$ cat src/rtl/pc_control_if.sv
// Branch-control bus: condition, offset, flags and incremented PC in;
// next PC, taken strobe and its registered copy out.
interface pc_control_if #(
  parameter int PC_W  = 16,
  parameter int IMM_W = 9
);
  logic [2:0]       C;
  logic [IMM_W-1:0] I;
  logic [2:0]       F;
  logic [PC_W-1:0]  PC_in;
  logic [PC_W-1:0]  PC_out;
  logic             taken;
  logic             taken_q;

  modport master (
    output C, I, F, PC_in,
    input  PC_out, taken, taken_q
  );

  modport slave (
    input  C, I, F, PC_in,
    output PC_out, taken, taken_q
  );
endinterface

$ cat src/rtl/pc_control.sv
// Next-PC selection for conditional branches: combinational target and
// condition decode, plus a registered copy of the taken decision.
module pc_control #(
  parameter int PC_W  = 16,
  parameter int IMM_W = 9
) (
  input  logic        clk,
  input  logic        rst,
  pc_control_if.slave bus
);

  // Word offset: sign extend to full PC width first, then scale to bytes.
  function automatic logic signed [PC_W-1:0] byte_offset(input logic [IMM_W-1:0] imm);
    logic signed [PC_W-1:0] ext;
    ext = signed'({{(PC_W-IMM_W){imm[IMM_W-1]}}, imm});
    return ext <<< 1;
  endfunction

  // Generate/propagate adder; carry-out is dropped so the PC wraps.
  function automatic logic [PC_W-1:0] pc_add(input logic [PC_W-1:0] a,
                                             input logic [PC_W-1:0] b);
    logic [PC_W-1:0] g;
    logic [PC_W-1:0] p;
    logic [PC_W:0]   c;
    logic [PC_W-1:0] s;
    g    = a & b;
    p    = a ^ b;
    c    = '0;
    for (int k = 0; k < PC_W; k++) begin
      c[k+1] = g[k] | (p[k] & c[k]);
    end
    s = p ^ c[PC_W-1:0];
    return s;
  endfunction

  // Flags are packed {Z, V, N}; each code looks only at the flags it names.
  function automatic logic cond_taken(input logic [2:0] cc, input logic [2:0] flags);
    logic z;
    logic v;
    logic n;
    logic t;
    z = flags[2];
    v = flags[1];
    n = flags[0];
    t = 1'b0;
    case (cc)
      3'b000:  t = ~z;
      3'b001:  t = z;
      3'b010:  t = ~z & ~n;
      3'b011:  t = n;
      3'b100:  t = z | (~z & ~n);
      3'b101:  t = n | z;
      3'b110:  t = v;
      3'b111:  t = 1'b1;
      default: t = 1'b0;
    endcase
    return t;
  endfunction

  logic signed [PC_W-1:0] offset;
  logic [PC_W-1:0]        target;
  logic                   taken_c;

  // Combinational stage: target, decode and PC mux, independent of clk/rst.
  always_comb begin
    offset  = byte_offset(bus.I);
    target  = pc_add(bus.PC_in, offset);
    taken_c = cond_taken(bus.C, bus.F);
  end

  assign bus.taken  = taken_c;
  assign bus.PC_out = taken_c ? target : bus.PC_in;

  // Register stage: registered taken, cleared asynchronously.
  always_ff @(posedge clk or posedge rst) begin
    if (rst) bus.taken_q <= 1'b0;
    else     bus.taken_q <= taken_c;
  end

endmodule

$ cat src/flat_wrapper.sv
// flat-port wrapper written by rule: the top's interface ports become plain ports
module pc_control_flat 
#(
  parameter int PC_W  = 16,
  parameter int IMM_W = 9
)
  (clk, rst, bus_C, bus_I, bus_F, bus_PC_in, bus_PC_out, bus_taken, bus_taken_q);
  pc_control_if #(.PC_W(PC_W), .IMM_W(IMM_W)) bus_i ();
  input  logic clk;
  input  logic rst;
  input wire logic [$bits(bus_i.C)-1:0] bus_C;
  input wire logic [$bits(bus_i.I)-1:0] bus_I;
  input wire logic [$bits(bus_i.F)-1:0] bus_F;
  input wire logic [$bits(bus_i.PC_in)-1:0] bus_PC_in;
  output wire logic [$bits(bus_i.PC_out)-1:0] bus_PC_out;
  output wire logic [$bits(bus_i.taken)-1:0] bus_taken;
  output wire logic [$bits(bus_i.taken_q)-1:0] bus_taken_q;
  assign bus_i.C = bus_C;
  assign bus_i.I = bus_I;
  assign bus_i.F = bus_F;
  assign bus_i.PC_in = bus_PC_in;
  assign bus_PC_out = bus_i.PC_out;
  assign bus_taken = bus_i.taken;
  assign bus_taken_q = bus_i.taken_q;
  pc_control #(.PC_W(PC_W), .IMM_W(IMM_W)) u_core (.clk(clk), .rst(rst), .bus(bus_i));
endmodule
$ cat config.mk
export PLATFORM = asap7
export DESIGN_NAME = pc_control_flat
export DESIGN_NICKNAME = d
export VERILOG_FILES = /design/src/rtl/pc_control_if.sv /design/src/rtl/pc_control.sv /design/src/flat_wrapper.sv
export SDC_FILE = /design/constraint.sdc
export NUM_CORES = 1
export LEC_CHECK = 0
export ABC_CLOCK_PERIOD_IN_PS = 1611
export BUFFER_PORTS_ARGS = -buffer_cell BUFx2_ASAP7_75t_R
export CORE_MARGIN = 0.75
export CORE_UTILIZATION = 48
export CORNER = BC
export DETAILED_ROUTE_END_ITERATION = 10
export GPL_TIMING_DRIVEN = 0
export PLACE_DENSITY = 0.87
export SKIP_CTS_REPAIR_TIMING = 1
export SKIP_LAST_GASP = 1
export SLEW_MARGIN = 20
export SYNTH_ARGS = -nofsm -noshare
export SYNTH_HDL_FRONTEND = slang
export SYNTH_SLANG_ARGS = --single-unit
export TNS_END_PERCENT = 100
$ cat constraint.sdc
# times in ps, capacitances in fF
create_clock -name clk -period 1611 [get_ports clk]
set_clock_uncertainty 5 [all_clocks]
set_input_delay 161.1 -clock clk [delete_from_list [all_inputs] [get_ports clk]]
set_output_delay 161.1 -clock clk [all_outputs]
set_load 3 [all_outputs]
### Yosys cells after proc, flatten, opt, wreduce, memory -nomap -nowiden

Cells that the tools add are included.

| cells by class | value |
|---|---|
| equality and inequality tests | 7 |
| multiplexer cells | 2 |
| reductions and logical operators | 1 |
| bitwise gates (word level) | 36 |

Operator list:

| kind | number |
|---|---|
| XOR 16 bit | 2 |
| 2-to-1 mux 16 bit | 1 |
| bitwise OR 1 bit | 16 |
| bitwise AND 1 bit | 15 |
| bitwise AND 15 bit | 1 |
| equality test 3 bit, second input constant | 4 |
| one-hot mux 1 bit (8 select lines) | 1 |
| equality test 3 x 2 -> 1 bit, second input constant | 2 |
| equality test 3 x 1 -> 1 bit, second input constant | 1 |
| zero test 3 bit | 1 |
| NOT 1 bit | 2 |

| word-level totals | value |
|---|---|
| output and inout port bits | 18 |
| bits in registers | 1 |
| logic and storage cells | 47 |
| input bits | 33 |

### Longest topological paths before layout

Gate-level depths: netlist of the first run.

| depth | value |
|---|---|
| depth after elaboration | 31 |
| depth in mapped cells | 28 |
| mapped depth without buffers | 28 |

### Least setup slack after synthesis of the first run

No wires, ideal clock.

| path | value |
|---|---|
| path type | input -> output |
| from | in bus_PC_in[1] |
| to | out bus_PC_out[15] |
| cell stages on the path | 28 |
| data required time | 1444.9 ps |
| setup slack | 861.5 ps |
| arrival | 583.4 ps |
| path buffers | 0 |
| path through | AND2x2 FAx1 INVx1 FAx1 INVx1 FAx1 INVx1 FAx1 INVx1 FAx1 INVx1 FAx1 INVx1 FAx1 INVx1 FAx1 INVx1 FAx1 INVx1 FAx1 INVx1 FAx1 INVx1 FAx1 FAx1 XNOR2x2 AO21x1 AO221x2 |

| between the ends | value |
|---|---|
| word-level cells in the longest chain between the ends | 31 |
| elaborated cells between the ends (all ways) | 32 |
| classes of those cells | mux (1); bitwise (31) |

Ends and longest elaborated chain:

| element | line | text |
|---|---|---|
| from (decl) | flat_wrapper.sv:14 | `input wire logic [$bits(bus_i.PC_in)-1:0] bus_PC_in;` |
| XOR 16 bit | pc_control.sv:27 | `p = a ^ b;` |
| bitwise AND 1 bit | pc_control.sv:30 | `c[k+1] = g[k] \| (p[k] & c[k]);` |
| bitwise OR 1 bit * | pc_control.sv:30 |  |
| bitwise AND 1 bit * | pc_control.sv:30 |  |
| bitwise OR 1 bit * | pc_control.sv:30 |  |
| bitwise AND 1 bit * | pc_control.sv:30 |  |
| bitwise OR 1 bit * | pc_control.sv:30 |  |
| bitwise AND 1 bit * | pc_control.sv:30 |  |
| (+15 left out) | n/a |  |
| bitwise AND 1 bit * | pc_control.sv:30 |  |
| bitwise OR 1 bit * | pc_control.sv:30 |  |
| bitwise AND 1 bit * | pc_control.sv:30 |  |
| bitwise OR 1 bit * | pc_control.sv:30 |  |
| bitwise AND 1 bit * | pc_control.sv:30 |  |
| bitwise OR 1 bit * | pc_control.sv:30 |  |
| XOR 16 bit * | pc_control.sv:32 | `s = p ^ c[PC_W-1:0];` |
| 2-to-1 mux 16 bit * | pc_control.sv:72 | `assign bus.PC_out = taken_c ? target : bus.PC_in;` |
| to (decl) | flat_wrapper.sv:15 | `output wire logic [$bits(bus_i.PC_out)-1:0] bus_PC_out;` |

Every way passes the cells marked *; elsewhere a longest branch is shown, timed or not.

### Worst setup path after layout of the first run

| path | value |
|---|---|
| from | in bus_I[0] |
| to | out bus_PC_out[15] |

| between the ends | value |
|---|---|
| word-level cells in the longest chain between the ends | 31 |
| elaborated cells between the ends (all ways) | 32 |
| classes of those cells | mux (1); bitwise (31) |

Ends and longest elaborated chain:

| element | line | text |
|---|---|---|
| from (decl) | flat_wrapper.sv:12 | `input wire logic [$bits(bus_i.I)-1:0] bus_I;` |
| XOR 16 bit | pc_control.sv:27 |  |
| bitwise AND 1 bit | pc_control.sv:30 |  |
| bitwise OR 1 bit * | pc_control.sv:30 |  |
| bitwise AND 1 bit * | pc_control.sv:30 |  |
| bitwise OR 1 bit * | pc_control.sv:30 |  |
| bitwise AND 1 bit * | pc_control.sv:30 |  |
| bitwise OR 1 bit * | pc_control.sv:30 |  |
| bitwise AND 1 bit * | pc_control.sv:30 |  |
| (+15 left out) | n/a |  |
| bitwise AND 1 bit * | pc_control.sv:30 |  |
| bitwise OR 1 bit * | pc_control.sv:30 |  |
| bitwise AND 1 bit * | pc_control.sv:30 |  |
| bitwise OR 1 bit * | pc_control.sv:30 |  |
| bitwise AND 1 bit * | pc_control.sv:30 |  |
| bitwise OR 1 bit * | pc_control.sv:30 |  |
| XOR 16 bit * | pc_control.sv:32 |  |
| 2-to-1 mux 16 bit * | pc_control.sv:72 |  |

Marked as above.

==> summary.md, run 1 <==
| Metric | Value |
|---|---|
| Net switching power | `10.69 µW` |
| DRC viols | `0` |
| Sequential area share after synthesis | `3.514%` |
| Slowest CP cell | `AO221x2` |
| Post-DP HPWL | `207.9 µm` |
| Final Cycle Share | `49.49%` |
| Top_reg_cell synth | `DFFASRHQNx1` |
| M3 WL | `111 µm` |
| CTS clk-pin slew, worst paths | `0.1 ps` |
| Drt first pass iters | `4` |
| Hold/Removal Path Class | `in2async` |
| Most frequent cell after synthesis | `INVx1` |
| Synth warn | `1` |
| Worst Path Max Fanout | `3` |
| Ys async rst share | `100.0%` |
| Slew Limit Fails | `0` |
| Total GRT Usage | `8.025%` |
| Area delta synth->final | `42.30%` |
| Net Sw Frac | `48.86%` |
| Startpoint types | `primary input` |
| Grt total ovfl | `0` |
| Gate power share | `95.7%` |
| Max transition margin | `85.33%` |
| Core Region | `21.56 µm²` |
| Power per Cell Area | `1425 nW/µm²` |
| Diode count | `0` |
| DR iter-0 viols | `40` |
| Final nets | `199` |
| Top Metal Used | `M5` |
| Starting Density | `50.03%` |
| Setup TNS | `0 ps` |
| Max FFs per register | `1` |
| Commonest cells in the netlist | `30 x INVx1, 13 x AO221x1, 13 x FAx1` |
| Final setup fails | `0` |
| GPL Wtd Cong | `0.4979` |
| Biggest register | `u_core.bus.taken_q` |
| CP max stage delay | `24 ps` |
| Status | `finished, final reports clean` |
| CP Class | `in2out` |
| Clk network pwr share | `0%` |
| Static Leak | `8.384 nW` |
| Post-Syn Instances | `102` |
| Final Hold Vio Count | `0` |
| Tmin final | `797.3 ps` |
| DRT Wirelength | `227 µm` |
| CP Capture Type | `output port` |
| Area leader, netlist | `FAx1` |
| Vias in the first global route | `1103` |
| Register bit total from synthesis | `1` |
| Fin area | `15.35 µm²` |
| Synthesized cell area | `10.79 µm²` |
| Largest regs | `u_core.bus.taken_q: 1 flops` |
| Ports | `51` |
| Share of post-route cells with drive strength above 1 | `50.99%` |
| Wire length on M4 | `32 µm` |
| Pint | `11.18 µW` |
| Worst ir drop on vdd | `0.4244 mV` |
| Die X | `6.241 µm` |
| Area contributors post-synth | `FAx1 25%, AO221x1 18%, INVx1 12%, OA21x2 11%, NOR2x1 4.1%` |
| Drt wl/cell | `1.227 µm` |
| Post-route antenna net violation count | `0` |
| Least-Margin Pin Slew | `46.93 ps` |
| Max cap viols | `0` |
| Post-synthesis net count | `148` |
| Required time of the critical path | `1445 ps` |
| First-pass GRT wire length | `412 µm` |
| Number of library cell types mapped by synthesis | `24` |
| CP most frequent cell | `FAx1` |
| Via-to-Cell Ratio | `5.627` |
| RSZ-0062 raised after global routing | `false` |
| Syn avg cell area | `0.1058 µm²` |
| Via count | `1041` |
| Area of the die | `38.95 µm²` |
| Synth top area share | `24.59%` |
| DP Area | `15.35 µm²` |
| WP data arrival | `631 ps` |
| Flop pwr share | `4.3%` |
| Die Y | `6.241 µm` |
| DRT M2 WL | `69 µm` |
| F_max | `1254 MHz` |
| Port Buffer Count | `49` |
| Largest net degree at the start of global routing | `11` |
| Rows | `17` |
## power by group through the flow
stage / Clock [mW] / Combinational [mW] / Sequential [mW]
3_5_place_dp: 0 / 0.0211 / 0.000941
6_report: 0 / 0.0209 / 0.000940
5_1_grt: 0 / 0.0222 / 0.000943
3_3_place_gp: 0 / 0.0208 / 0.000939
2_1_floorplan: 0 / 0.0143 / 0.000939
4_1_cts: 0 / 0.0211 / 0.000941
## worst max-delay path by stage
stage / from / endpoint / slack (ps) / cells past startpoint
2_1_floorplan: bus_PC_in[1] / bus_PC_out[15] / 862 / 28
3_3_place_gp: bus_I[0] / bus_PC_out[15] / 816 / 30
3_5_place_dp: bus_PC_in[1] / bus_PC_out[15] / 813 / 30
4_1_cts: bus_PC_in[1] / bus_PC_out[15] / 812 / 30
5_1_grt: bus_I[0] / bus_PC_out[15] / 790 / 30
6_report: bus_I[0] / bus_PC_out[15] / 814 / 30
## through the flow
stage          hold WS [ps]  worst slack, ps  instances  util [%]  total power [mW]
6_report              153.7            813.7        185     71.20           0.02188
2_1_floorplan         142.0            861.5        102         -           0.01529
5_1_grt               154.4            789.9        185     71.20           0.02310
3_3_place_gp          153.6            816.5        185     71.20           0.02178
4_1_cts               153.7            811.9        185     71.20           0.02204
3_5_place_dp          153.8            812.9        185     71.20           0.02201
## critical path, delay by kind of cell
family | cells | cell delay [ps]
compound gates | 2 | 39
fa+ha+maj | 13 | 225
simple gates | 1 | 15
buf+inv | 13 | 164
xor+xnor | 1 | 24
## per-layer routing
layer	GRT usage (%)	up-vias
M5	1.455	0
M6	0	0
M3	17.79	71
M1	-	407
M4	3.275	18
M2	16.35	545
M7	0	-
## final cells by class
class                   count  area (µm²)
well taps                  34      0.9914
repair buffers             49       3.572
tie cells                   1     0.04374
flip-flops and latches      1      0.3791
inverters                  31       1.385
multi-input cells          63       8.471
plain buffers               6      0.5103
fillers                   138       6.211
## cell families (layout without fill, tap and decap cells)
group                      after synthesis  count (layout)  synth area share, %
DFF                                      1               1                3.514
buffers and inverters                   37              86                17.57
adders and majority gates               13              13                24.59
AOI/OAI and AO/OA                       32              32                36.89
and+or+nand+nor                         16              16                14.05
other                                    1               1               0.4054
xor gates and xnor gates                 2               2                2.973
## cells in the final DEF, fill, tap and decap left out, types with 2 or more instances in the layout
cell,instances
AND2x2,4
INVx1,30
OAI21x1,2
OA21x2,12
NAND2x1,3
AO221x1,13
BUFx2,54
FAx1,13
NOR2x1,5
Note: power is estimated with default switching activity, not from simulation.
==> inputs of run 2 (changes only) <==
Settings changed: ABC_CLOCK_PERIOD_IN_PS 1611 to 770, CORE_UTILIZATION 48 to 45, PLACE_DENSITY 0.87 to 0.82.
Clock period 1611 ps to 770 ps, I/O delays scaled along.
==> summary.md, run 2 (synthesis gave the netlist of run 1 again) <==
| Metric | Value |
|---|---|
| Status | `finished, final reports clean` |
| Die Y | `6.396 µm` |
| GPL Wtd Cong | `0.5210` |
| Commonest non-fill, non-tap cell in the layout | `BUFx2` |
| Diode count | `0` |
| DR iter-0 viols | `41` |
| Grt total ovfl | `0` |
| Port Buffer Count | `49` |
| Setup TNS | `0 ps` |
| Crit path capture | `bus_PC_out[15]` |
| CP Class | `in2out` |
| Final nets | `199` |
| Ports | `51` |
| Largest regs | `u_core.bus.taken_q: 1 flops` |
| Share of post-route cells with drive strength above 1 | `50.99%` |
| Rows | `17` |
| Multi-input logic area | `8.471 µm²` |
| Power per Cell Area | `2989 nW/µm²` |
| Post-route antenna net violation count | `0` |
| Final Hold Vio Count | `0` |
| CTS clk-pin slew, worst paths | `0.1 ps` |
| Final Cycle Share | `81.85%` |
| Die X | `6.396 µm` |
| CP Capture Type | `output port` |
| Drt first pass iters | `4` |
| Vias in the first global route | `1126` |
| DRT Wirelength | `239 µm` |
| Max transition margin | `85.37%` |
| Final setup fails | `0` |
| CP most frequent cell | `FAx1` |
| First-pass GRT wire length | `416 µm` |
| Drt wl/cell | `1.292 µm` |
| Slowest CP cell | `AO221x2` |
| Core Region | `22.31 µm²` |
| Max cap viols | `0` |
| Static Leak | `8.384 nW` |
| Via-to-Cell Ratio | `5.768` |
| WP data arrival | `548 ps` |
| CP max stage delay | `24 ps` |
| Starting Density | `48.37%` |
| F_max | `1587 MHz` |
| DP Cell Count | `185` |
| Reg area | `0.3791 µm²` |
| Worst ir drop on vdd | `1.084 mV` |
| Area delta synth->final | `42.30%` |
| Most frequent cells in the layout | `54 x BUFx2, 30 x INVx1, 13 x AO221x1, 13 x FAx1, 12 x OA21x2` |
| Largest net degree at the start of global routing | `11` |
| Hold/Removal Path Class | `in2async` |
| Required time of the critical path | `688 ps` |
| Fin cells | `185` |
| Startpoint types | `primary input` |
| Max FFs per register | `1` |
| Slew Limit Fails | `0` |
| Tmin final | `630.3 ps` |
| RSZ-0062 raised after global routing | `false` |
| Fill cells | `156` |
| Worst Path Max Fanout | `3` |
| Area of the die | `40.91 µm²` |
| DRC viols | `0` |
| Via count | `1067` |
| Total GRT Usage | `7.241%` |
| Biggest register | `u_core.bus.taken_q` |
| Post-DP HPWL | `215.4 µm` |
| Least-Margin Pin Slew | `46.80 ps` |
| Critical Path Start | `bus_I[0]` |
run 2: per-stage QoR:
stage	utilization [%]	cell area, µm²	hold WS [ps]	setup WS (ps)	total power, mW
2_1_floorplan	-	10.79	57.90	188.7	0.03197
3_3_place_gp	68.82	15.35	69.52	142.5	0.04563
3_5_place_dp	68.82	15.35	69.70	137.0	0.04618
4_1_cts	68.82	15.35	69.72	135.9	0.04626
5_1_grt	68.82	15.35	70.47	108.5	0.04811
6_report	68.82	15.35	69.63	139.7	0.04588
run 2: cell type report:
cell class | count | share of cell area (%)
Tap cell | 34 | 6.458
Inverter | 31 | 9.022
Multi-Input combinational cell | 63 | 55.18
Timing Repair Buffer | 49 | 23.27
Sequential cell | 1 | 2.469
Buffer | 6 | 3.324
Tie cell | 1 | 0.2849
run 2: power by group:
group	leakage, nW	internal [mW]	switching [mW]
registers	0.120	0.00191	0.0000540
clock network	0	0	0
logic	8.26	0.0215	0.0224
total	8.38	0.0234	0.0225
run 2: worst min-delay path by stage:
stage / from / to / slack, ps / cells after the start
floorplan: rst / u_core.bus.taken_q / 58 / 1
global placement: rst / u_core.bus.taken_q / 70 / 2
detailed placement: rst / u_core.bus.taken_q / 70 / 2
CTS: rst / u_core.bus.taken_q / 70 / 2
global route: rst / u_core.bus.taken_q / 70 / 2
finish: rst / u_core.bus.taken_q / 70 / 2
run 2: worst max-delay path, delay by kind of cell:
kind,cells,cell delay [ps]
xor gates and xnor gates,1,24
buffers and inverters,13,164
and+or+nand+nor,1,15
adders and majority gates,13,225
AOI/OAI and AO/OA,2,40
run 2: routing by layer:
metal,wire length (µm),track usage (%),up-vias
M1,-,-,407
M2,76,14.75,551
M3,116,15.56,92
M4,31,2.366,17
M5,14,2.343,0
M6,0,0,0
M7,0,0,-
==> inputs of run 3 (changes only) <==
Settings changed: ABC_CLOCK_PERIOD_IN_PS 770 to 530, CORE_UTILIZATION 45 to 41, PLACE_DENSITY 0.82 to 0.79.
Clock period 770 ps to 530 ps, I/O delays scaled along.
==> summary.md, run 3 (synthesis gave the netlist of run 1 again) <==
| Metric | Value |
|---|---|
| Status | `complete, but fails checks` |
| Failing checks | `setup timing` |
| Clk network pwr share | `0%` |
| DP Area | `15.41 µm²` |
| GPL Wtd Cong | `0.4763` |
| Area delta synth->final | `46.62%` |
| Grt total ovfl | `0` |
| Share of post-route cells with drive strength above 1 | `50.99%` |
| M3 WL | `123 µm` |
| F_max | `1736 MHz` |
| Hold/Removal Path Class | `in2async` |
| DRC viols | `0` |
| Drt first pass iters | `4` |
| First-pass GRT wire length | `402 µm` |
| CP most frequent cell | `FAx1` |
| Setup Slack @ Placement | `-55.04 ps` |
| Static Leak | `8.893 nW` |
| Core Region | `24.67 µm²` |
| Post-DP HPWL | `215.8 µm` |
| Slowest CP cell | `AO221x2` |
| Worst ir drop on vdd | `1.357 mV` |
| Area of the die | `43.94 µm²` |
| Final Cycle Share | `108.7%` |
| Net Sw Frac | `47.79%` |
| Drt wl/cell | `1.305 µm` |
| Largest net degree at the start of global routing | `11` |
| Pint | `35.77 µW` |
| Commonest non-fill, non-tap cell in the layout | `BUFx2` |
| Setup TNS | `-60.76 ps` |
| Fin area | `15.82 µm²` |
| Port Buffer Count | `49` |
| Flop pwr share | `4.2%` |
| CP max stage delay | `25 ps` |
| Startpoint types | `primary input` |
| Die X | `6.629 µm` |
| Rows | `18` |
| Vias in the first global route | `1130` |
| Required time of the critical path | `472 ps` |
| Tmin final | `576.0 ps` |
| DRT Wirelength | `244 µm` |
| Final setup fails | `2` |
| Max FFs per register | `1` |
| Power per Cell Area | `4332 nW/µm²` |
| PnR worst setup slack | `-45.96 ps` |
| Largest regs | `u_core.bus.taken_q: 1 flops` |
| Biggest register | `u_core.bus.taken_q` |
| Via count | `1042` |
| CP Class | `in2out` |
| DR iter-0 viols | `29` |
| Die Y | `6.629 µm` |
| Max cap viols | `0` |
| WP data arrival | `518 ps` |
| Diode count | `0` |
| Slew Limit Fails | `0` |
| Design Power | `68.52 µW` |
| Via-to-Cell Ratio | `5.572` |
| Ports | `51` |
| Gate power share | `95.8%` |
| Final Hold Vio Count | `0` |
| Most frequent cells in the layout | `50 x BUFx2, 30 x INVx1, 13 x AO221x1, 13 x FAx1, 12 x OA21x2` |
| CTS clk-pin slew, worst paths | `0.1 ps` |
| Hold WS | `45.82 ps` |
| DRT M2 WL | `82 µm` |
| Worst Path Max Fanout | `2` |
| Total GRT Usage | `6.671%` |
| RSZ-0062 raised after global routing | `true` |
| CP Capture Type | `output port` |
| Wire length on M4 | `27 µm` |
| Least-Margin Pin Slew | `47.29 ps` |
| Max transition margin | `85.22%` |
| Starting Density | `43.74%` |
| Post-route antenna net violation count | `0` |
| Net switching power | `32.74 µW` |
| Final nets | `199` |
## run 3: changes by cell type in the layout (fill, tap and decap cells not counted)
cell,change
AND2x2,-1
AND2x4,+1
BUFx12f,+1
BUFx2,-4
BUFx3,+1
BUFx6f,+2
## run 3: cell type report
| type | instances | area (µm²) |
|---|---|---|
| fill | 154 | 8.850 |
| multi-input combinational | 63 | 8.529 |
| inverter | 31 | 1.385 |
| tie | 1 | 0.04374 |
| sequential | 1 | 0.3791 |
| tap | 36 | 1.050 |
| buffer | 6 | 0.5103 |
| timing repair buffer | 49 | 3.922 |
## run 3: stage by stage
stage / util (%) / cells
after global placement: 62.47 / 187
after floorplan: - / 102
after global routing: 64.13 / 187
after CTS: 62.47 / 187
final: 64.13 / 187
after detailed placement: 62.47 / 187
## run 3: power by group through the flow
| stage | combinational (mW) | clock, mW | sequential (mW) |
|---|---|---|---|
| final | 0.0657 | 0 | 0.00286 |
| after CTS | 0.0643 | 0 | 0.00287 |
| after detailed placement | 0.0642 | 0 | 0.00287 |
| after global routing | 0.0691 | 0 | 0.00287 |
| after floorplan | 0.0436 | 0 | 0.00285 |
| after global placement | 0.0635 | 0 | 0.00286 |
## run 3: metal layers
metal	GRT usage, %	part of all wire [%]
M2	13.87	34
M3	14.82	50
M4	1.976	11
M5	1.537	4.5
M6	0	0
M7	0	0
## run 3: worst max path at each step
stage / startpoint / slack [ps] / endpoint
after floorplan: bus_PC_in[1] / -3 / bus_PC_out[15]
after global placement: bus_I[0] / -50 / bus_PC_out[15]
after detailed placement: bus_PC_in[1] / -55 / bus_PC_out[15]
after CTS: bus_PC_in[1] / -56 / bus_PC_out[15]
after global routing: bus_PC_in[1] / -72 / bus_PC_out[15]
final: bus_PC_in[1] / -46 / bus_PC_out[15]
## run 3: critical path, delay by kind of cell
family,cells,cell delay (ps)
adder cells (fa/ha/maj),13,225
buffers and inverters,13,161
AO/OA/AOI/OAI,2,39
XOR/XNOR,1,24
AND/OR/NAND/NOR,1,13
